<file path="config.mk">
export PLATFORM = ihp-sg13g2
export DESIGN_NAME = keypad_seq_entry_flat
export DESIGN_NICKNAME = d
export VERILOG_FILES = /design/src/rtl/keypad_pkg.sv /design/src/rtl/keypad_seq_entry_if.sv /design/src/rtl/keypad_col_scan.sv /design/src/rtl/keypad_seq_entry.sv /design/src/flat_wrapper.sv
export SDC_FILE = /design/constraint.sdc
export NUM_CORES = 1
export LEC_CHECK = 0
export BUFFER_PORTS_ARGS = -buffer_cell sg13g2_buf_2
export CAP_MARGIN = 20
export CORE_ASPECT_RATIO = 1.75
export CORE_MARGIN = 20
export CORE_UTILIZATION = 30
export CTS_CLUSTER_DIAMETER = 80
export CTS_CLUSTER_SIZE = 4
export DETAILED_ROUTE_END_ITERATION = 6
export SLEW_MARGIN = 20
export SYNTH_ARGS = -nofsm -noshare
export SYNTH_HDL_FRONTEND = slang
export SYNTH_SLANG_ARGS = --single-unit
</file>
<file path="constraint.sdc">
create_clock -name sys_clk -period 1.7 [get_ports sys_clk]
set_input_delay 0.34 -clock sys_clk [delete_from_list [all_inputs] [get_ports sys_clk]]
set_output_delay 0.34 -clock sys_clk [all_outputs]
set_load 0.01 [all_outputs]
</file>
<file path="src/rtl/keypad_pkg.sv">
// keypad_pkg: shared definitions for the keypad sequence-entry block.
//   state_t        : scanner FSM states (SCAN, DEBOUNCE, HOLD)
//   ROWS / COLS    : keypad matrix size
//   ROW_IDLE       : row pattern with no key pressed (all pulled up)
//   lowest_low_row : index of the lowest-numbered active-low row
package keypad_pkg;

  localparam int ROWS = 4;
  localparam int COLS = 4;
  localparam logic [ROWS-1:0] ROW_IDLE = 4'hF;

  typedef enum logic [1:0] {
    SCAN     = 2'd0,
    DEBOUNCE = 2'd1,
    HOLD     = 2'd2
  } state_t;

  // Several rows low at once resolve to the lowest-numbered one.
  function automatic logic [1:0] lowest_low_row(input logic [ROWS-1:0] r);
    logic [1:0] idx;
    if (!r[0]) begin
      idx = 2'd0;
    end else if (!r[1]) begin
      idx = 2'd1;
    end else if (!r[2]) begin
      idx = 2'd2;
    end else begin
      idx = 2'd3;
    end
    return idx;
  endfunction

endpackage

</file>
<file path="src/rtl/keypad_seq_entry_if.sv">
// keypad_seq_entry_if: key/sequence bus between the keypad scanner and its
// consumer (e.g. a display marquee).
//   clr       : synchronous clear of seq and digit_cnt (consumer -> scanner)
//   key_valid : one-cycle pulse per accepted key
//   key_code  : code of the last accepted key (row*4 + col)
//   seq       : assembled digit sequence, newest digit in the low nibble
//   digit_cnt : digits entered, saturating at N/WIDTH
// Modports: master = scanner side, slave = consumer side.
interface keypad_seq_entry_if #(
  parameter int N     = 32,
  parameter int WIDTH = 4
);
  logic                      clr;
  logic                      key_valid;
  logic [3:0]                key_code;
  logic [N-1:0]              seq;
  logic [$clog2(N/WIDTH):0]  digit_cnt;

  modport master (input clr, output key_valid, key_code, seq, digit_cnt);
  modport slave  (output clr, input key_valid, key_code, seq, digit_cnt);
endinterface

</file>
<file path="src/rtl/keypad_col_scan.sv">
// keypad_col_scan: column strobe generator for a 4x4 keypad.
//   clk, rst_n : clock, asynchronous active-low reset
//   freeze     : hold the column index at the current dwell end
//   col        : active-low column strobe, exactly one bit low
//   col_idx    : index of the strobed column
//   dwell_end  : high on the last cycle of each SCAN_DIV-cycle dwell
// The dwell timer always runs so that dwell-end samples keep coming while
// the index is frozen.
module keypad_col_scan #(
  parameter int SCAN_DIV = 50_000
) (
  input  logic       clk,
  input  logic       rst_n,
  input  logic       freeze,
  output logic [3:0] col,
  output logic [1:0] col_idx,
  output logic       dwell_end
);
  localparam int TW = (SCAN_DIV > 1) ? $clog2(SCAN_DIV) : 1;
  localparam logic [TW-1:0] LAST = TW'(SCAN_DIV - 1);

  logic [TW-1:0] timer_r;
  logic [1:0]    idx_r;
  logic [3:0]    col_r;
  logic [1:0]    idx_next_s;

  assign idx_next_s = idx_r + 2'd1;
  assign dwell_end  = (timer_r == LAST);
  assign col        = col_r;
  assign col_idx    = idx_r;

  // Dwell timer plus column index; the strobe is registered alongside it.
  always_ff @(posedge clk or negedge rst_n) begin
    if (!rst_n) begin
      timer_r <= '0;
      idx_r   <= 2'd0;
      col_r   <= 4'b1110;
    end else begin
      if (dwell_end) begin
        timer_r <= '0;
      end else begin
        timer_r <= timer_r + TW'(1);
      end
      if (dwell_end && !freeze) begin
        idx_r <= idx_next_s;
        col_r <= ~(4'b0001 << idx_next_s);
      end
    end
  end

endmodule

</file>
<file path="src/rtl/keypad_seq_entry.sv">
// keypad_seq_entry: 4x4 keypad scanner with debounce that assembles
// accepted key codes into an N-bit hex sequence.
//   sys_clk   : clock
//   sys_rst_n : asynchronous active-low reset
//   row       : keypad rows, active-low, pulled up
//   col       : column strobe, active-low
//   kbus      : keypad_seq_entry_if master (clr in; key_valid, key_code,
//               seq, digit_cnt out)
// Build option: define KEYPAD_ROW_SYNC_EN to pass row through a two-flop
// synchronizer and delay the key outputs by two cycles to match.
module keypad_seq_entry #(
  parameter int N        = 32,
  parameter int WIDTH    = 4,
  parameter int SCAN_DIV = 50_000,
  parameter int DEBOUNCE = 4
) (
  input  logic        sys_clk,
  input  logic        sys_rst_n,
  input  logic [3:0]  row,
  output logic [3:0]  col,
  keypad_seq_entry_if.master kbus
);
  import keypad_pkg::*;

  localparam int DIGITS = N / WIDTH;
  localparam int CW     = $clog2(DIGITS) + 1;
  localparam int CNT_W  = $clog2(DEBOUNCE + 1);

  logic [3:0]       row_s;
  logic             dwell_end_s;
  logic             freeze_s;
  logic [1:0]       col_idx_s;

  state_t           state_r, next_state_s;
  logic [CNT_W-1:0] cnt_r, next_cnt_s;
  logic [1:0]       cand_col_r, cand_row_r;
  logic [3:0]       cand_pat_r;
  logic             latch_s, accept_s;
  logic [3:0]       code_s;
  logic             out_accept_s;
  logic [3:0]       out_code_s;

  logic             key_valid_r;
  logic [3:0]       key_code_r;
  logic [N-1:0]     seq_r;
  logic [CW-1:0]    digit_cnt_r;

  keypad_col_scan #(.SCAN_DIV(SCAN_DIV)) u_col_scan (
    .clk       (sys_clk),
    .rst_n     (sys_rst_n),
    .freeze    (freeze_s),
    .col       (col),
    .col_idx   (col_idx_s),
    .dwell_end (dwell_end_s)
  );

`ifdef KEYPAD_ROW_SYNC_EN
  logic [3:0] row_meta_r, row_sync_r;
  logic       accept_p1_r, accept_p2_r;
  logic [3:0] code_p1_r, code_p2_r;

  // Two-flop row synchronizer; idle level on reset.
  always_ff @(posedge sys_clk or negedge sys_rst_n) begin
    if (!sys_rst_n) begin
      row_meta_r <= ROW_IDLE;
      row_sync_r <= ROW_IDLE;
    end else begin
      row_meta_r <= row;
      row_sync_r <= row_meta_r;
    end
  end

  // Two-stage delay of the accept event to match the synchronizer latency.
  always_ff @(posedge sys_clk or negedge sys_rst_n) begin
    if (!sys_rst_n) begin
      accept_p1_r <= 1'b0;
      accept_p2_r <= 1'b0;
      code_p1_r   <= 4'h0;
      code_p2_r   <= 4'h0;
    end else begin
      accept_p1_r <= accept_s;
      accept_p2_r <= accept_p1_r;
      code_p1_r   <= code_s;
      code_p2_r   <= code_p1_r;
    end
  end

  assign row_s        = row_sync_r;
  assign out_accept_s = accept_p2_r;
  assign out_code_s   = code_p2_r;
`else
  assign row_s        = row;
  assign out_accept_s = accept_s;
  assign out_code_s   = code_s;
`endif

  assign code_s = {cand_row_r, cand_col_r};
  // Index advances at a dwell end only when the FSM is (staying/returning) in SCAN.
  assign freeze_s = (next_state_s != keypad_pkg::SCAN);

  // FSM next state; decisions are taken only on dwell-end samples.
  always_comb begin
    next_state_s = state_r;
    next_cnt_s   = cnt_r;
    latch_s      = 1'b0;
    accept_s     = 1'b0;
    if (dwell_end_s) begin
      case (state_r)
        keypad_pkg::SCAN: begin
          if (row_s != ROW_IDLE) begin
            latch_s      = 1'b1;
            next_cnt_s   = CNT_W'(1);
            next_state_s = keypad_pkg::DEBOUNCE;
          end else begin
            next_state_s = keypad_pkg::SCAN;
          end
        end
        keypad_pkg::DEBOUNCE: begin
          if (row_s == cand_pat_r) begin
            if (cnt_r == CNT_W'(DEBOUNCE - 1)) begin
              accept_s     = 1'b1;
              next_cnt_s   = '0;
              next_state_s = keypad_pkg::HOLD;
            end else begin
              next_cnt_s = cnt_r + CNT_W'(1);
            end
          end else begin
            next_cnt_s   = '0;
            next_state_s = keypad_pkg::SCAN;
          end
        end
        keypad_pkg::HOLD: begin
          if (row_s == ROW_IDLE) begin
            if (cnt_r == CNT_W'(DEBOUNCE - 1)) begin
              next_cnt_s   = '0;
              next_state_s = keypad_pkg::SCAN;
            end else begin
              next_cnt_s = cnt_r + CNT_W'(1);
            end
          end else begin
            next_cnt_s = '0;
          end
        end
        default: begin
          next_cnt_s   = '0;
          next_state_s = keypad_pkg::SCAN;
        end
      endcase
    end else begin
      next_state_s = state_r;
    end
  end

  // FSM state, stable count and candidate key registers.
  always_ff @(posedge sys_clk or negedge sys_rst_n) begin
    if (!sys_rst_n) begin
      state_r    <= keypad_pkg::SCAN;
      cnt_r      <= '0;
      cand_col_r <= 2'd0;
      cand_row_r <= 2'd0;
      cand_pat_r <= ROW_IDLE;
    end else begin
      state_r <= next_state_s;
      cnt_r   <= next_cnt_s;
      if (latch_s) begin
        cand_col_r <= col_idx_s;
        cand_row_r <= lowest_low_row(row_s);
        cand_pat_r <= row_s;
      end
    end
  end

  // Key outputs and sequence assembly; clr overrides seq/digit_cnt only.
  always_ff @(posedge sys_clk or negedge sys_rst_n) begin
    if (!sys_rst_n) begin
      key_valid_r <= 1'b0;
      key_code_r  <= 4'h0;
      seq_r       <= '0;
      digit_cnt_r <= '0;
    end else begin
      key_valid_r <= out_accept_s;
      if (out_accept_s) begin
        key_code_r <= out_code_s;
      end
      if (kbus.clr) begin
        seq_r       <= '0;
        digit_cnt_r <= '0;
      end else if (out_accept_s) begin
        seq_r <= {seq_r[N-WIDTH-1:0], WIDTH'(out_code_s)};
        if (digit_cnt_r != CW'(DIGITS)) begin
          digit_cnt_r <= digit_cnt_r + CW'(1);
        end
      end
    end
  end

  assign kbus.key_valid = key_valid_r;
  assign kbus.key_code  = key_code_r;
  assign kbus.seq       = seq_r;
  assign kbus.digit_cnt = digit_cnt_r;

endmodule

</file>
<file path="src/flat_wrapper.sv">
// flat-port wrapper written by rule: the top's interface ports become plain ports
module keypad_seq_entry_flat import keypad_pkg::*;
#(
  parameter int N        = 32,
  parameter int WIDTH    = 4,
  parameter int SCAN_DIV = 50_000,
  parameter int DEBOUNCE = 4
)
  (sys_clk, sys_rst_n, row, col, kbus_clr, kbus_key_valid, kbus_key_code, kbus_seq, kbus_digit_cnt);
  keypad_seq_entry_if #(.N(N), .WIDTH(WIDTH)) kbus_i ();
  input  logic sys_clk;
  input  logic sys_rst_n;
  input  logic [3:0] row;
  output logic [3:0] col;
  input wire logic [$bits(kbus_i.clr)-1:0] kbus_clr;
  output wire logic [$bits(kbus_i.key_valid)-1:0] kbus_key_valid;
  output wire logic [$bits(kbus_i.key_code)-1:0] kbus_key_code;
  output wire logic [$bits(kbus_i.seq)-1:0] kbus_seq;
  output wire logic [$bits(kbus_i.digit_cnt)-1:0] kbus_digit_cnt;
  assign kbus_i.clr = kbus_clr;
  assign kbus_key_valid = kbus_i.key_valid;
  assign kbus_key_code = kbus_i.key_code;
  assign kbus_seq = kbus_i.seq;
  assign kbus_digit_cnt = kbus_i.digit_cnt;
  keypad_seq_entry #(.N(N), .WIDTH(WIDTH), .SCAN_DIV(SCAN_DIV), .DEBOUNCE(DEBOUNCE)) u_core (.sys_clk(sys_clk), .sys_rst_n(sys_rst_n), .row(row), .col(col), .kbus(kbus_i));
endmodule
</file>
* After elaboration in Yosys (flattened, before gate mapping)
Index checks and enable logic that the tools add are counted.
** Word-level totals
- Bits in registers :: 76
- Bits of input ports :: 7
- Output and inout bits :: 45
- Word-level logic and storage cells :: 63
** Cells by class
- Add/sub/neg operators :: 4
- Equality and inequality tests :: 9
- Shift-type cells :: 1
- Muxes and demuxes :: 28
- Bitwise gates (word level) :: 1
- Reduce and logical (&&, ||, !) cells :: 8
** Operators by type and width (number)
- 2-to-1 mux 32 bit :: 2
- adder 16 x 1 -> 16 bit, second input constant :: 1
- == test 16 bit, second input constant :: 1
- 2-to-1 mux 16 bit :: 1
- 2-to-1 mux 2 bit :: 7
- 2-to-1 mux 3 bit :: 4
- 2-to-1 mux 4 bit :: 3
- 2-to-1 mux 1 bit :: 9
- case mux 3 bit (3 select lines) :: 1
- != test 4 bit, second input constant :: 2
- case mux 2 bit (3 select lines) :: 1
- nonzero test 2 bit :: 3
- adder 4 x 1 -> 4 bit, second input constant :: 1
- == test 4 bit :: 1
- == test 4 bit, second input constant :: 1
- NOT 4 bit :: 1
- AND reduction 2 bit :: 2
- left shift 1 x 2 -> 4 bit, first input constant :: 1
- adder 3 x 1 -> 3 bit, second input constant :: 1
- == test 3 x 2 -> 1 bit, second input constant :: 1
- adder 2 x 1 -> 2 bit, second input constant :: 1
- == test 2 x 1 -> 1 bit, second input constant :: 1
- == test 2 bit, second input constant :: 1
- zero test 2 bit :: 1
- other kinds (3) :: 3

* Depth between registers and ports, before layout
Gate-level depths: netlist (run 1).
- Depth after elaboration :: 8
- Gate-level depth with buffers :: 9
- Gate-level depth less buffers :: 5

* By module
A second synthesis (run 1) with hierarchy kept.
** Unflattened totals
- Cells, all modules :: 346
- Area, all modules :: 6205.2 µm²
** Modules (own cells, without submodules)
- keypad_seq_entry :: instances 1, cells an instance 252, area each 4345.5 µm², sequential area each 2645.4 µm²
- keypad_col_scan :: instances 1, cells an instance 94, area each 1859.8 µm², sequential area each 1077.8 µm²

* Worst setup path after synthesis (run 1)
OpenSTA, ideal clock, no wires.
- Path type :: register to register
- Start :: reg u_core.u_col_scan.timer_r[8]
- End :: reg u_core.seq_r[15], in the netlist u_core.kbus.seq[15]
- Setup time :: 122 ps
- Arrival time :: 1277 ps
- Required time :: 1578 ps
- Path slack :: 301 ps
- Cell stages (with the launch flop) :: 10
- Buffers on the path :: 4
- Clock period less this slack :: 1399 ps
- Cells stage by stage :: dfrbpq_1 > nand3_1 > or4_1 > buf_2 > or3_1 > buf_4 > nor3_2 > buf_8 > buf_16 > mux2_1
** Between the ends
- Word-level cells in the longest chain between the ends :: 3
** RTL lines
- start, declared :: RTL line keypad_col_scan.sv:22 : logic [TW-1:0] timer_r;
- start signal, assigned :: RTL line keypad_col_scan.sv:42 : timer_r <= timer_r + TW'(1);
- == test 16 bit :: RTL line keypad_col_scan.sv:28 : assign dwell_end = (timer_r == LAST);
- 2-to-1 mux 1 bit :: RTL line keypad_seq_entry.sv:107 : if (dwell_end_s) begin
- nonzero test 2 bit (no line)
- end signal, assigned :: RTL line keypad_seq_entry.sv:189 : seq_r <= {seq_r[N-WIDTH-1:0], WIDTH'(out_code_s)};
- end, declared :: RTL line keypad_seq_entry.sv:45 : logic [N-1:0] seq_r;
Every way passes these cells.
A chain may end at the register's enable or synchronous reset.

* Final worst setup path (run 1)
- Start :: reg u_core.u_col_scan.timer_r[5]
- End :: reg u_core.cand_row_r[1]
** Between the ends
- Word-level cells in the longest chain between the ends :: 2
** RTL lines
- == test 16 bit :: RTL line keypad_col_scan.sv:28
- 2-to-1 mux 1 bit :: RTL line keypad_seq_entry.sv:107
- end signal, assigned :: RTL line keypad_seq_entry.sv:167 : cand_row_r <= lowest_low_row(row_s);
- end, declared :: RTL line keypad_seq_entry.sv:36 : logic [1:0] cand_col_r, cand_row_r;
Every way passes these cells.

==> load_flow_metrics.sql, run 1 <==
INSERT INTO impl_metrics (metric_group, metric, value, unit) VALUES
('outcome', 'run_status', 'finished with violations', ''),
('outcome', 'failed_checks', 'fanout limit', ''),
('power', 'pwr-share-comb', '1.3', '%'),
('clock_tree', 'cts-htree-levels', '4', ''),
('critical_path', 'critPathRequiredTime', '1.86', 'ns'),
('power', 'switching_share', '13.7', '%'),
('global_routing', 'grt_pass1_vias', '2521', ''),
('critical_path', 'end_kind', 'flop', ''),
('die', 'die_w', '151', 'um'),
('timing', 'final-setup-viol-count', '0', ''),
('clock_tree', 'resized_cells_post_cts', '0', ''),
('power', 'p_clk_share', '44.6', '%'),
('drt', 'vias', '2426', ''),
('drt', 'drt_first_pass_iters', '4', ''),
('clock_tree', 'clk_pin_slew', '0.03', 'ns'),
('global_routing', 'global_route.usage.total', '4.39', '%'),
('timing', 'actual_slew_at_the_worst_max_slew_pin', '0.325', 'ns'),
('timing', 'max_slew_vio_count', '0', ''),
('critical_path', 'crit_path_dat', '1.68', 'ns'),
('clock_tree', 'cts_tree', 'done', ''),
('drt', 'detail_route.vias_per_cell', '6.05', ''),
('synth', 'synth_area_per_cell', '20.9', 'um2'),
('die', 'core_area', '20900', 'um2'),
('drt', 'routed_wirelength', '10900', 'um'),
('synth', 'yosys_warnings', '1', ''),
('placed_design', 'io_buffer_count', '51', ''),
('synth', 'ys_top_cells_by_area', 'sg13g2_dfrbpq_1 58%, sg13g2_mux2_1 13%, sg13g2_nor2b_1 5.6%, sg13g2_xnor2_1 3.4%, sg13g2_nor2_1 2.3%', ''),
('global_routing', 'grt_antenna_before_repair', '0', ''),
('timing', 'relSlewSlack', '87.0', '%'),
('cells_and_area', 'final_layout_size_suffix_gt1_share', '19.7', '%'),
('clock_tree', 'clock-root-buffer', 'sg13g2_buf_8', ''),
('die', 'fp.dieArea', '35200', 'um2'),
('power', 'cellPowerDensity', '572', 'nW/um2'),
('drt', 'drt_iter0_drc', '107', ''),
('cells_and_area', 'num-fill-cells', '1301', ''),
('cells_and_area', 'finish.net_count', '406', ''),
('timing', 'setup_tns', '0', 'ns'),
('power', 'seq_power_share', '54.1', '%'),
('cells_and_area', 'fin_util', '37.2', '%'),
('cells_and_area', 'syn_to_final_growth', '20.4', '%'),
('power', 'static-leakage-power', '868', 'nW'),
('timing', 'setup_skew', '0.00589', 'ns'),
('drt', 'route.detailed.wl_per_inst', '27.2', 'um'),
('synth', 'synth.yosys.seq_area_share', '57.8', '%'),
('cells_and_area', 'antenna_cells_inserted', '0', ''),
('global_routing', 'globalRouteOverflowTotal', '0', ''),
('global_routing', 'grt_first_pass_wirelength', '16900', 'um'),
('global_routing', 'grt_start_max_net_pins', '17', ''),
('die', 'initial_utilization', '30.9', '%'),
('critical_path', 'path_max_fanout', '8', ''),
('power', 'internal_power', '0.00383', 'W'),
('die', 'die_height', '234', 'um'),
('timing', 'hold_viol', '0', ''),
('die', 'fp-row-count', '50', ''),
('power', 'max-vdd-ir-drop', '8180', 'uV'),
('power', 'p_sw', '0.000609', 'W'),
('clock_tree', 'cts.hold.buffers_added', '0', ''),
('clock_tree', 'numCtsBuffers', '17', ''),
('die', 'num_tap_cells', '0', ''),
('timing', 'rsz0062_at_grt', 'false', ''),
('clock_tree', 'ctsLongestPathBuffers', '2', ''),
('synth', 'synthDistinctLibCells', '30', ''),
('critical_path', 'worstSetupStartpointType', 'flop', ''),
('job', 'drv_cap', '0', ''),
('drt', 'drcViolationCount', '0', ''),
('clock_tree', 'cts.sinks', '76', ''),
('placed_design', 'dpl_worst_slack', '0.169', 'ns'),
('timing', 'worst_slack', '0.177', 'ns'),
('synth', 'mappedNetlistNets', '315', ''),
('timing', 'period_share', '89.6', '%'),
('clock_tree', 'post-cts-setup-buffers', '0', ''),
('placed_design', 'post-dp-hpwl', '8710', 'um'),
('timing', 'max_fanout_violation_count', '1', ''),
('critical_path', 'critical_path_class', 'flop to flop', ''),
('clock_tree', 'clock_latency', '0.29', 'ns'),
('placed_design', 'globalplace.congestion', '0.466', ''),
('drt', 'antenna_violating_nets_post_route', '0', ''),
('synth', 'ys_seq_elements', '76', ''),
('synth', 'netlist.area_leader.share', '57.8', '%'),
('die', 'top_ports', '52', ''),
('synth', 'synth_top_cell_by_area', 'sg13g2_dfrbpq_1', ''),
('timing', 'fin_crit', '1.52', 'ns'),
('min_path', 'min_path_type', 'input pin to flop', ''),
('synth', 'post_synth_inst_count', '308', ''),
('timing', 'max_clock_freq', '657', 'MHz'),
('synth', 'netlist_area', '6440', 'um2');
[cells by family (layout without fill, tap and decap cells)]
kind of cell / after synthesis / in the layout / synth area share (%)
flops: 76 / 76 / 57.8
buf+inv: 30 / 123 / 4.71
xor+xnor: 19 / 19 / 4.28
compound gates: 22 / 22 / 3.41
mux: 46 / 46 / 13.0
simple gates: 115 / 115 / 16.8
[worst max-delay path: stages (launching register included)]
cell,delay [ns]
sg13g2_dfrbpq_1,0.22
sg13g2_nor4_2,0.17
sg13g2_nand3b_1,0.13
sg13g2_buf_1,0.14
sg13g2_nor4_2,0.32
sg13g2_buf_2,0.21
sg13g2_nand3_1,0.13
sg13g2_o21ai_1,0.06
[path summary, 6_finish.rpt]
kind                                                        start                                      end  slack, ns  cells after the start
max                        u_core.u_col_scan.timer_r[5]$_DFF_PN0_         u_core.cand_row_r[1]$_DFFE_PN0P_       0.18                      7
min                                                        row[3]         u_core.cand_pat_r[3]$_DFFE_PN1P_       0.21                      2
max reg2reg                u_core.u_col_scan.timer_r[5]$_DFF_PN0_         u_core.cand_row_r[1]$_DFFE_PN0P_       0.18                      7
min reg2reg                           u_core.cnt_r[2]$_DFFE_PN0P_              u_core.cnt_r[2]$_DFFE_PN0P_       0.27                      1
max in group asynchronous                               sys_rst_n          u_core.kbus.seq[13]$_DFFE_PN0P_       0.91                      3
min in group asynchronous                               sys_rst_n  u_core.u_col_scan.timer_r[13]$_DFF_PN0_       0.30                      1
[cell usage in the layout, fill, tap and decap left out, drive strengths merged, types with 3 or more instances in the layout]
| master | count |
|---|---|
| nor2 | 20 |
| mux2 | 46 |
| nand4 | 7 |
| o21ai | 9 |
| dfrbpq | 76 |
| nor2b | 40 |
| nor4 | 9 |
| a21oi | 8 |
| nand3b | 3 |
| a21o | 4 |
| xor2 | 4 |
| nand2 | 9 |
| nand3 | 8 |
| inv | 18 |
| buf | 105 |
| xnor2 | 15 |
| nor3 | 8 |
| or2 | 3 |
[metal layers]
layer	wire [um]	global-route usage [%]	up-vias	part of all wire, %
Metal1	-	-	1309	-
Metal4	165	0	0	1.5
Metal3	4390	6.23	41	40
Metal5	0	0	-	0
Metal2	6340	11.9	1076	58
[final cells by class]
cell class / count / area (um2) / share of cell area [%]
clock inverters: 4 / 21.8 / 0.281
flip-flops and latches: 76 / 3720 / 48.0
multi-input cells: 202 / 2410 / 31.1
repair buffers: 88 / 769 / 9.92
clock buffers: 17 / 749 / 9.67
inverters: 14 / 76.2 / 0.983
[power by group through the flow]
stage                     Combinational (W)  Clock, W  Sequential, W
after floorplan                   0.0000168         0        0.00242
after global placement            0.0000585         0        0.00242
after detailed placement          0.0000594         0        0.00242
after CTS                         0.0000596   0.00201        0.00240
after global routing              0.0000651   0.00207        0.00240
final                             0.0000585   0.00198        0.00240
[sequential cells by signal (all words and copies together), names as in the netlist]
name	count
u_core.kbus.seq	32
u_core.u_col_scan.timer_r	16
u_core.cand_pat_r	4
u_core.kbus.digit_cnt	4
u_core.kbus.key_code	4
u_core.u_col_scan.col	4
u_core.cnt_r	3
u_core.cand_col_r	2
u_core.cand_row_r	2
u_core.state_r	2
u_core.u_col_scan.col_idx	2
u_core.kbus.key_valid	1
[metrics by stage]
stage	cells	hold WS, ns	total power, W	area [um2]
6_report	401	0.209	0.00444	7750
5_1_grt	401	0.202	0.00453	7750
4_1_cts	401	0.197	0.00447	7750
3_5_place_dp	380	0.265	0.00248	6980
3_3_place_gp	380	0.262	0.00248	6980
2_1_floorplan	308	0.252	0.00244	6440
[synthesized netlist by cell type]
master / instances
sg13g2_buf_8: 1
sg13g2_nor4_1: 7
sg13g2_nand4_1: 7
sg13g2_nor4_2: 2
sg13g2_nor3_2: 2
sg13g2_nand3b_1: 3
sg13g2_buf_2: 2
sg13g2_buf_1: 9
sg13g2_nand2b_1: 2
sg13g2_or2_1: 3
sg13g2_nor3_1: 6
sg13g2_a221oi_1: 1
sg13g2_or4_1: 1
sg13g2_nand3_1: 8
sg13g2_a21oi_1: 8
sg13g2_mux2_1: 46
sg13g2_buf_4: 2
sg13g2_buf_16: 2
sg13g2_nand2_1: 9
sg13g2_and3_1: 2
sg13g2_dfrbpq_1: 76
sg13g2_and2_1: 2
sg13g2_xnor2_1: 15
sg13g2_inv_1: 14
sg13g2_xor2_1: 4
sg13g2_nor2b_1: 40
sg13g2_o21ai_1: 9
sg13g2_or3_1: 1
sg13g2_nor2_1: 20
sg13g2_a21o_1: 4
Power figures use the tool's default switching activity.
==> run 2: changes to the inputs <==
--- a/config.mk
+++ b/config.mk
@@ -13,6 +13,7 @@
 export CTS_CLUSTER_DIAMETER = 80
 export CTS_CLUSTER_SIZE = 4
 export DETAILED_ROUTE_END_ITERATION = 6
+export GPL_TIMING_DRIVEN = 0
 export SLEW_MARGIN = 20
 export SYNTH_ARGS = -nofsm -noshare
 export SYNTH_HDL_FRONTEND = slang
==> constraint.sdc (replaced) <==
create_clock -name sys_clk -period 1.4 [get_ports sys_clk]
set_input_delay 0.28 -clock sys_clk [delete_from_list [all_inputs] [get_ports sys_clk]]
set_output_delay 0.28 -clock sys_clk [all_outputs]
set_load 0.01 [all_outputs]
==> run 2 against run 1 <==
Net effect:
- the run ends with fanout limit, setup timing unresolved
- final cell count is 6.7% higher
- non-clock buffer count is 27 higher
- flip-flop and latch count stayed put
- total power grew 22%
- fmax barely moved
- design area up 7.3%
- sequential power rose by 21%
- clock power up 23%
- die area did not move
- hold slack lost 0.063 ns
- critical endpoint is now u_core.kbus.seq[31]$_DFFE_PN0P_
- largest power group unchanged
==> load_flow_metrics.sql, run 2 (same netlist as run 1, synthesis figures left out) <==
INSERT INTO impl_metrics (metric_group, metric, value, unit) VALUES
('drt', 'drt_iter0_drc', '114', ''),
('timing', 'rsz0062_at_grt', 'true', ''),
('cells_and_area', 'final_common_cell', 'sg13g2_dfrbpq_1', ''),
('global_routing', 'globalRouteOverflowTotal', '0', ''),
('min_path', 'hold_depth', '2', ''),
('timing', 'fin_crit', '1.52', 'ns'),
('cells_and_area', 'largest_register_ff_count', '32', ''),
('die', 'fp.dieArea', '35200', 'um2'),
('timing', 'period_share', '109', '%'),
('clock_tree', 'cts_tree', 'done', ''),
('placed_design', 'globalplace.congestion', '0.467', ''),
('power', 'power', '0.00542', 'W'),
('global_routing', 'grt_antenna_before_repair', '0', ''),
('clock_tree', 'clk_pin_slew', '0.03', 'ns'),
('drt', 'routed_wirelength', '12200', 'um'),
('die', 'die_height', '234', 'um'),
('power', 'max-vdd-ir-drop', '9610', 'uV'),
('clock_tree', 'numCtsBuffers', '17', ''),
('die', 'initial_utilization', '30.9', '%'),
('die', 'top_ports', '52', ''),
('clock_tree', 'cts.hold.buffers_added', '0', ''),
('cells_and_area', 'final_area', '8320', 'um2'),
('timing', 'worst_slack', '-0.123', 'ns'),
('critical_path', 'worst_r2r_endpoint', 'u_core.kbus.seq[31]$_DFFE_PN0P_', ''),
('cells_and_area', 'finish.net_count', '433', ''),
('cells_and_area', 'final_layout_size_suffix_gt1_share', '23.1', '%'),
('power', 'static-leakage-power', '851', 'nW'),
('drt', 'detail_route.vias_per_cell', '6.05', ''),
('min_path', 'min_path_type', 'input pin to flop', ''),
('timing', 'fin_worst_hold_slack', '0.147', 'ns'),
('cells_and_area', 'final_cell_mix', '69 x sg13g2_dfrbpq_1, 53 x sg13g2_buf_2, 47 x sg13g2_buf_1', ''),
('timing', 'max_clock_freq', '656', 'MHz'),
('timing', 'relSlewSlack', '87.7', '%'),
('critical_path', 'ff2ff_setup_slack', '-0.12', 'ns'),
('global_routing', 'grt_first_pass_wirelength', '19000', 'um'),
('clock_tree', 'clock_latency', '0.30', 'ns'),
('placed_design', 'detailed_place.area', '7060', 'um2'),
('die', 'num_tap_cells', '0', ''),
('critical_path', 'path_max_fanout', '8', ''),
('critical_path', 'critical_path_class', 'flop to flop', ''),
('power', 'cellPowerDensity', '651', 'nW/um2'),
('outcome', 'failed_checks', 'fanout limit, setup timing', ''),
('critical_path', 'r2r_start', 'u_core.u_col_scan.timer_r[3]$_DFF_PN0_', ''),
('drt', 'drcViolationCount', '0', ''),
('timing', 'actual_slew_at_the_worst_max_slew_pin', '0.308', 'ns'),
('clock_tree', 'ctsLongestPathBuffers', '2', ''),
('global_routing', 'grt_pass1_vias', '2672', ''),
('drt', 'antenna_violating_nets_post_route', '0', ''),
('job', 'drv_cap', '0', ''),
('outcome', 'run_status', 'finished with violations', ''),
('critical_path', 'worstRegToRegCells', '11', ''),
('critical_path', 'worstSetupStartpointType', 'flop', ''),
('timing', 'setup_skew', '0.0206', 'ns'),
('timing', 'max_fanout_violation_count', '1', ''),
('timing', 'max_slew_vio_count', '0', ''),
('placed_design', 'post-dp-hpwl', '9150', 'um'),
('drt', 'vias', '2588', ''),
('global_routing', 'grt_start_max_net_pins', '17', ''),
('cells_and_area', 'syn_to_final_growth', '29.2', '%'),
('cells_and_area', 'fin_util', '39.9', '%'),
('min_path', 'whs_endpoint', 'u_core.cand_pat_r[2]$_DFFE_PN1P_', ''),
('cells_and_area', 'multiInputGateArea', '2430', 'um2'),
('clock_tree', 'cts-htree-levels', '4', ''),
('drt', 'route.detailed.wl_per_inst', '28.6', 'um'),
('timing', 'hold_viol', '0', ''),
('cells_and_area', 'num-fill-cells', '1239', ''),
('critical_path', 'critPathRequiredTime', '1.56', 'ns'),
('min_path', 'hold_startpoint', 'row[2]', ''),
('die', 'die_w', '151', 'um'),
('critical_path', 'end_kind', 'flop', ''),
('die', 'fp-row-count', '50', ''),
('critical_path', 'crit_path_dat', '1.69', 'ns'),
('die', 'core_area', '20900', 'um2'),
('cells_and_area', 'antenna_cells_inserted', '0', ''),
('timing', 'setup_tns', '-3.14', 'ns'),
('global_routing', 'global_route.usage.total', '4.96', '%'),
('drt', 'drt_first_pass_iters', '4', ''),
('clock_tree', 'clock-root-buffer', 'sg13g2_buf_8', ''),
('placed_design', 'io_buffer_count', '50', ''),
('clock_tree', 'cts.sinks', '76', ''),
('timing', 'final-setup-viol-count', '38', ''),
('cells_and_area', 'final-seq-area', '3740', 'um2');
==> run 2: cell types whose count changed in the layout (fill, tap and decap cells not counted), moves of 2 or more <==
cell,change
sg13g2_dfrbpq_1,-7
sg13g2_buf_16,+7
sg13g2_buf_1,+17
sg13g2_dfrbpq_2,+7
sg13g2_buf_2,-2
sg13g2_buf_8,+5
==> run 2: power by group <==
group          total [W]  switching (W)  internal [W]
clock network    0.00243       0.000709       0.00172
logic          0.0000778      0.0000587     0.0000191
registers        0.00291    0.000000636       0.00291
==> run 2: how the worst max path moves through the flow <==
stage / slack [ns] / startpoint / end / cells past startpoint
after detailed placement: -0.90 / u_core.u_col_scan.timer_r[8]$_DFF_PN0_ / u_core.kbus.seq[30]$_DFFE_PN0P_ / 12
after floorplan: 0.001 / u_core.u_col_scan.timer_r[8]$_DFF_PN0_ / u_core.kbus.seq[15]$_DFFE_PN0P_ / 9
final: -0.12 / u_core.u_col_scan.timer_r[3]$_DFF_PN0_ / u_core.kbus.seq[31]$_DFFE_PN0P_ / 11
after CTS: -0.24 / u_core.u_col_scan.timer_r[14]$_DFF_PN0_ / u_core.kbus.seq[31]$_DFFE_PN0P_ / 12
after global routing: -0.25 / u_core.u_col_scan.timer_r[3]$_DFF_PN0_ / u_core.kbus.seq[31]$_DFFE_PN0P_ / 11
after global placement: -0.25 / row[3] / u_core.kbus.seq[30]$_DFFE_PN0P_ / 8
==> run 2: final cells by class <==
class / instances / share of cell area (%)
Buffer: 14 / 2.83
Clock buffer: 17 / 9.01
Clock inverter: 4 / 0.262
Inverter: 14 / 0.916
Multi-Input combinational cell: 202 / 29.2
Sequential cell: 76 / 44.9
Timing Repair Buffer: 101 / 12.9
==> run 2: per-stage QoR <==
step                      worst slack [ns]  cells
final                               -0.123    428
after global routing                -0.251    428
after CTS                           -0.242    421
after detailed placement            -0.903    381
after global placement              -0.253    358
after floorplan                    0.00145    308
==> run 2: timing repair <==
action,in CTS,in global routing
resized for setup,30,11
pin swaps,6,7
endpoints found under the setup margin,53,65
setup buffers,19,9
==> run 2: worst max-delay path, stage by stage, from the launching register on <==
cell and delay (ns):
sg13g2_dfrbpq_1 0.20, sg13g2_nand4_1 0.13, sg13g2_buf_4 0.13, sg13g2_or3_1 0.17, sg13g2_buf_8 0.09, sg13g2_buf_16 0.07, sg13g2_nor3_2 0.12, sg13g2_buf_8 0.12
sg13g2_buf_16 0.07, sg13g2_buf_16 0.06, sg13g2_buf_16 0.07, sg13g2_mux2_1 0.15
==> run 2: routing by layer <==
metal / global-route usage [%] / wire [um]
Metal2: 13.7 / 7150
Metal3: 6.82 / 4860
Metal4: 0 / 215
Metal5: 0 / 17
==> run 3: changes to the inputs <==
--- a/config.mk
+++ b/config.mk
@@ -9,7 +9,7 @@
 export CAP_MARGIN = 20
 export CORE_ASPECT_RATIO = 1.75
 export CORE_MARGIN = 20
-export CORE_UTILIZATION = 30
+export CORE_UTILIZATION = 40
 export CTS_CLUSTER_DIAMETER = 80
 export CTS_CLUSTER_SIZE = 4
 export DETAILED_ROUTE_END_ITERATION = 6
==> run 3 against run 2 <==
Net effect:
- largest cell class unchanged
- non-clock buffer count unchanged
- sequential power about the same
- critical endpoint is now u_core.kbus.key_code[3]$_DFFE_PN0P_
- wire length decreased by 1.0%
- design area decreased by 0.65%
- combinational power decreased by 2%
- final cell count unchanged
- the flow still finishes with violations (fanout limit, setup timing)
- via count decreased by 0.12%
- total power decreased by 0.24%
- global-route usage increased by 1.3 points
- largest power group unchanged
- fmax decreased by 1.5%
- critical path depth decreased by 1
==> load_flow_metrics.sql, run 3 (same netlist as run 1, synthesis figures left out) <==
INSERT INTO impl_metrics (metric_group, metric, value, unit) VALUES
('placed_design', 'dpl_worst_slack', '-0.933', 'ns'),
('min_path', 'hold_depth', '2', ''),
('die', 'die_w', '136', 'um'),
('clock_tree', 'clock_latency', '0.30', 'ns'),
('placed_design', 'globalplace.congestion', '0.478', ''),
('cells_and_area', 'finish.net_count', '433', ''),
('die', 'num_tap_cells', '0', ''),
('min_path', 'min_path_type', 'input pin to flop', ''),
('global_routing', 'global_route.usage.total', '6.26', '%'),
('timing', 'final-setup-viol-count', '41', ''),
('drt', 'antenna_violating_nets_post_route', '0', ''),
('critical_path', 'ff2ff_setup_slack', '-0.15', 'ns'),
('die', 'fp-row-count', '43', ''),
('critical_path', 'r2r_start', 'u_core.u_col_scan.timer_r[0]$_DFF_PN0_', ''),
('critical_path', 'critPathRequiredTime', '1.57', 'ns'),
('timing', 'hold_viol', '0', ''),
('clock_tree', 'cts-htree-levels', '4', ''),
('power', 'cellPowerDensity', '654', 'nW/um2'),
('placed_design', 'post-dp-hpwl', '8990', 'um'),
('timing', 'max_slew_vio_count', '0', ''),
('power', 'seq_power_share', '53.9', '%'),
('job', 'drv_cap', '0', ''),
('drt', 'drt_first_pass_iters', '4', ''),
('drt', 'metal4_wirelength', '317', 'um'),
('critical_path', 'cp_max_delay_cell', 'sg13g2_dfrbpq_1', ''),
('clock_tree', 'ctsLongestPathBuffers', '2', ''),
('critical_path', 'path_max_fanout', '8', ''),
('drt', 'metal3_wirelength', '4710', 'um'),
('timing', 'worst_slack', '-0.146', 'ns'),
('critical_path', 'path_buf_inv', '6', ''),
('power', 'p_clk_share', '44.7', '%'),
('drt', 'drcViolationCount', '0', ''),
('die', 'initial_utilization', '41.5', '%'),
('critical_path', 'cp_slowest_stage_delay', '0.22', 'ns'),
('timing', 'max_clock_freq', '647', 'MHz'),
('global_routing', 'grt_start_max_net_pins', '17', ''),
('critical_path', 'crit_path_dat', '1.72', 'ns'),
('power', 'switching_share', '14.0', '%'),
('cells_and_area', 'final_common_cell', 'sg13g2_dfrbpq_1', ''),
('global_routing', 'grt_antenna_before_repair', '0', ''),
('drt', 'routed_wirelength', '12100', 'um'),
('timing', 'rsz0062_at_grt', 'true', ''),
('critical_path', 'crit_path_cell_trace', 'nand4_1, buf_2, or3_1, buf_8, nor3_2, buf_8, buf_16, buf_16, buf_16, mux2_1', ''),
('cells_and_area', 'largest_register_ff_count', '32', ''),
('global_routing', 'grt_first_pass_wirelength', '18800', 'um'),
('drt', 'detail_route.vias_per_cell', '6.04', ''),
('clock_tree', 'numCtsBuffers', '17', ''),
('min_path', 'hold_startpoint', 'row[3]', ''),
('power', 'internal_power', '0.00465', 'W'),
('outcome', 'failed_checks', 'fanout limit, setup timing', ''),
('global_routing', 'globalRouteOverflowTotal', '0', ''),
('die', 'fp.dieArea', '28200', 'um2'),
('power', 'static-leakage-power', '525', 'nW'),
('global_routing', 'grt_pass1_vias', '2691', ''),
('die', 'die_height', '208', 'um'),
('timing', 'setup_tns', '-4.45', 'ns'),
('timing', 'relSlewSlack', '86.9', '%'),
('timing', 'setup_skew', '0.00895', 'ns'),
('cells_and_area', 'final_cell_mix', '70 x sg13g2_dfrbpq_1, 58 x sg13g2_buf_2, 46 x sg13g2_mux2_1', ''),
('clock_tree', 'cts.sinks', '76', ''),
('drt', 'detail_route.wirelength.metal2', '7090', 'um'),
('critical_path', 'critical_path.top_delay_family', 'buffers and inverters', ''),
('clock_tree', 'cts.hold.buffers_added', '0', ''),
('timing', 'period_share', '110', '%'),
('critical_path', 'end_kind', 'flop', ''),
('cells_and_area', 'syn_to_final_growth', '28.4', '%'),
('placed_design', 'io_buffer_count', '50', ''),
('cells_and_area', 'fin_util', '53.2', '%'),
('power', 'power', '0.00541', 'W'),
('drt', 'route.detailed.wl_per_inst', '28.3', 'um'),
('power', 'p_sw', '0.000758', 'W'),
('critical_path', 'worstSetupStartpointType', 'flop', ''),
('drt', 'vias', '2585', ''),
('timing', 'fin_crit', '1.55', 'ns'),
('die', 'core_area', '15500', 'um2'),
('cells_and_area', 'antenna_cells_inserted', '0', ''),
('critical_path', 'worstRegToRegCells', '10', ''),
('clock_tree', 'clk_pin_slew', '0.03', 'ns'),
('min_path', 'whs_endpoint', 'u_core.cand_pat_r[3]$_DFFE_PN1P_', ''),
('power', 'pwr-share-comb', '1.4', '%'),
('timing', 'actual_slew_at_the_worst_max_slew_pin', '0.327', 'ns'),
('critical_path', 'critical_path_class', 'flop to flop', ''),
('critical_path', 'worst_r2r_endpoint', 'u_core.kbus.key_code[3]$_DFFE_PN0P_', ''),
('clock_tree', 'clock-root-buffer', 'sg13g2_buf_8', ''),
('critical_path', 'critPathMostFrequentCell', 'sg13g2_buf_16', ''),
('cells_and_area', 'final_layout_size_suffix_gt1_share', '23.1', '%'),
('outcome', 'run_status', 'finished with violations', ''),
('die', 'top_ports', '52', ''),
('drt', 'drt_iter0_drc', '144', ''),
('timing', 'max_fanout_violation_count', '1', ''),
('clock_tree', 'cts_tree', 'done', ''),
('power', 'max-vdd-ir-drop', '4750', 'uV');
-- run 3: area by class of cell --
cell class | instances | area [um2]
clock buffer | 17 | 749
inverter | 14 | 76.2
buffer | 13 | 194
fill | 801 | 7260
sequential | 76 | 3730
multi-input combinational | 202 | 2430
clock inverter | 4 | 21.8
timing repair buffer | 102 | 1060
-- run 3: metrics by stage --
stage,cells,cell area [um2],hold WS (ns)
finish,428,8270,0.151
CTS,416,8150,0.149
global placement,358,6890,0.263
global route,428,8270,0.153
floorplan,308,6440,0.252
detailed placement,381,7060,0.264
-- run 3: power groups by stage --
stage                     Clock (W)  Combinational (W)  Sequential [W]
after floorplan                   0          0.0000205         0.00294
after global placement            0          0.0000644         0.00294
after detailed placement          0          0.0000780         0.00294
after CTS                   0.00245          0.0000784         0.00291
after global routing        0.00253          0.0000860         0.00291
final                       0.00242          0.0000766         0.00291
-- run 3: worst max path at each step --
stage / startpoint / to / slack (ns) / depth (start not counted)
2_1_floorplan: u_core.u_col_scan.timer_r[8]$_DFF_PN0_ / u_core.kbus.seq[15]$_DFFE_PN0P_ / 0.001 / 9
3_3_place_gp: row[1] / u_core.kbus.seq[31]$_DFFE_PN0P_ / -0.31 / 8
3_5_place_dp: row[1] / u_core.kbus.digit_cnt[0]$_DFFE_PN0P_ / -0.93 / 10
4_1_cts: u_core.u_col_scan.timer_r[14]$_DFF_PN0_ / u_core.kbus.key_code[3]$_DFFE_PN0P_ / -0.20 / 11
5_1_grt: u_core.u_col_scan.timer_r[5]$_DFF_PN0_ / u_core.kbus.seq[28]$_DFFE_PN0P_ / -0.25 / 11
6_report: u_core.u_col_scan.timer_r[0]$_DFF_PN0_ / u_core.kbus.key_code[3]$_DFFE_PN0P_ / -0.15 / 10
-- run 3: per-layer routing --
layer	vias up	part of all wire, %	track usage [%]
Metal5	-	0	0
Metal4	0	2.6	0.282
Metal3	40	39	8.50
Metal2	1194	58	17.3
Metal1	1351	-	-
-- run 3: timing repair --
| item | CTS | global route |
|---|---|---|
| pin swaps | 6 | 10 |
| setup endpoints to repair | 50 | 65 |
| resized for setup | 29 | 12 |
| gates cloned | 0 | 0 |
| setup buffers | 16 | 15 |
-- run 3: worst register-to-register path, delay by kind of cell (launching register included) --
| family | cells | stage delay [ns] |
|---|---|---|
| simple gates | 3 | 0.47 |
| flops | 1 | 0.22 |
| buf+inv | 6 | 0.59 |
| mux | 1 | 0.15 |
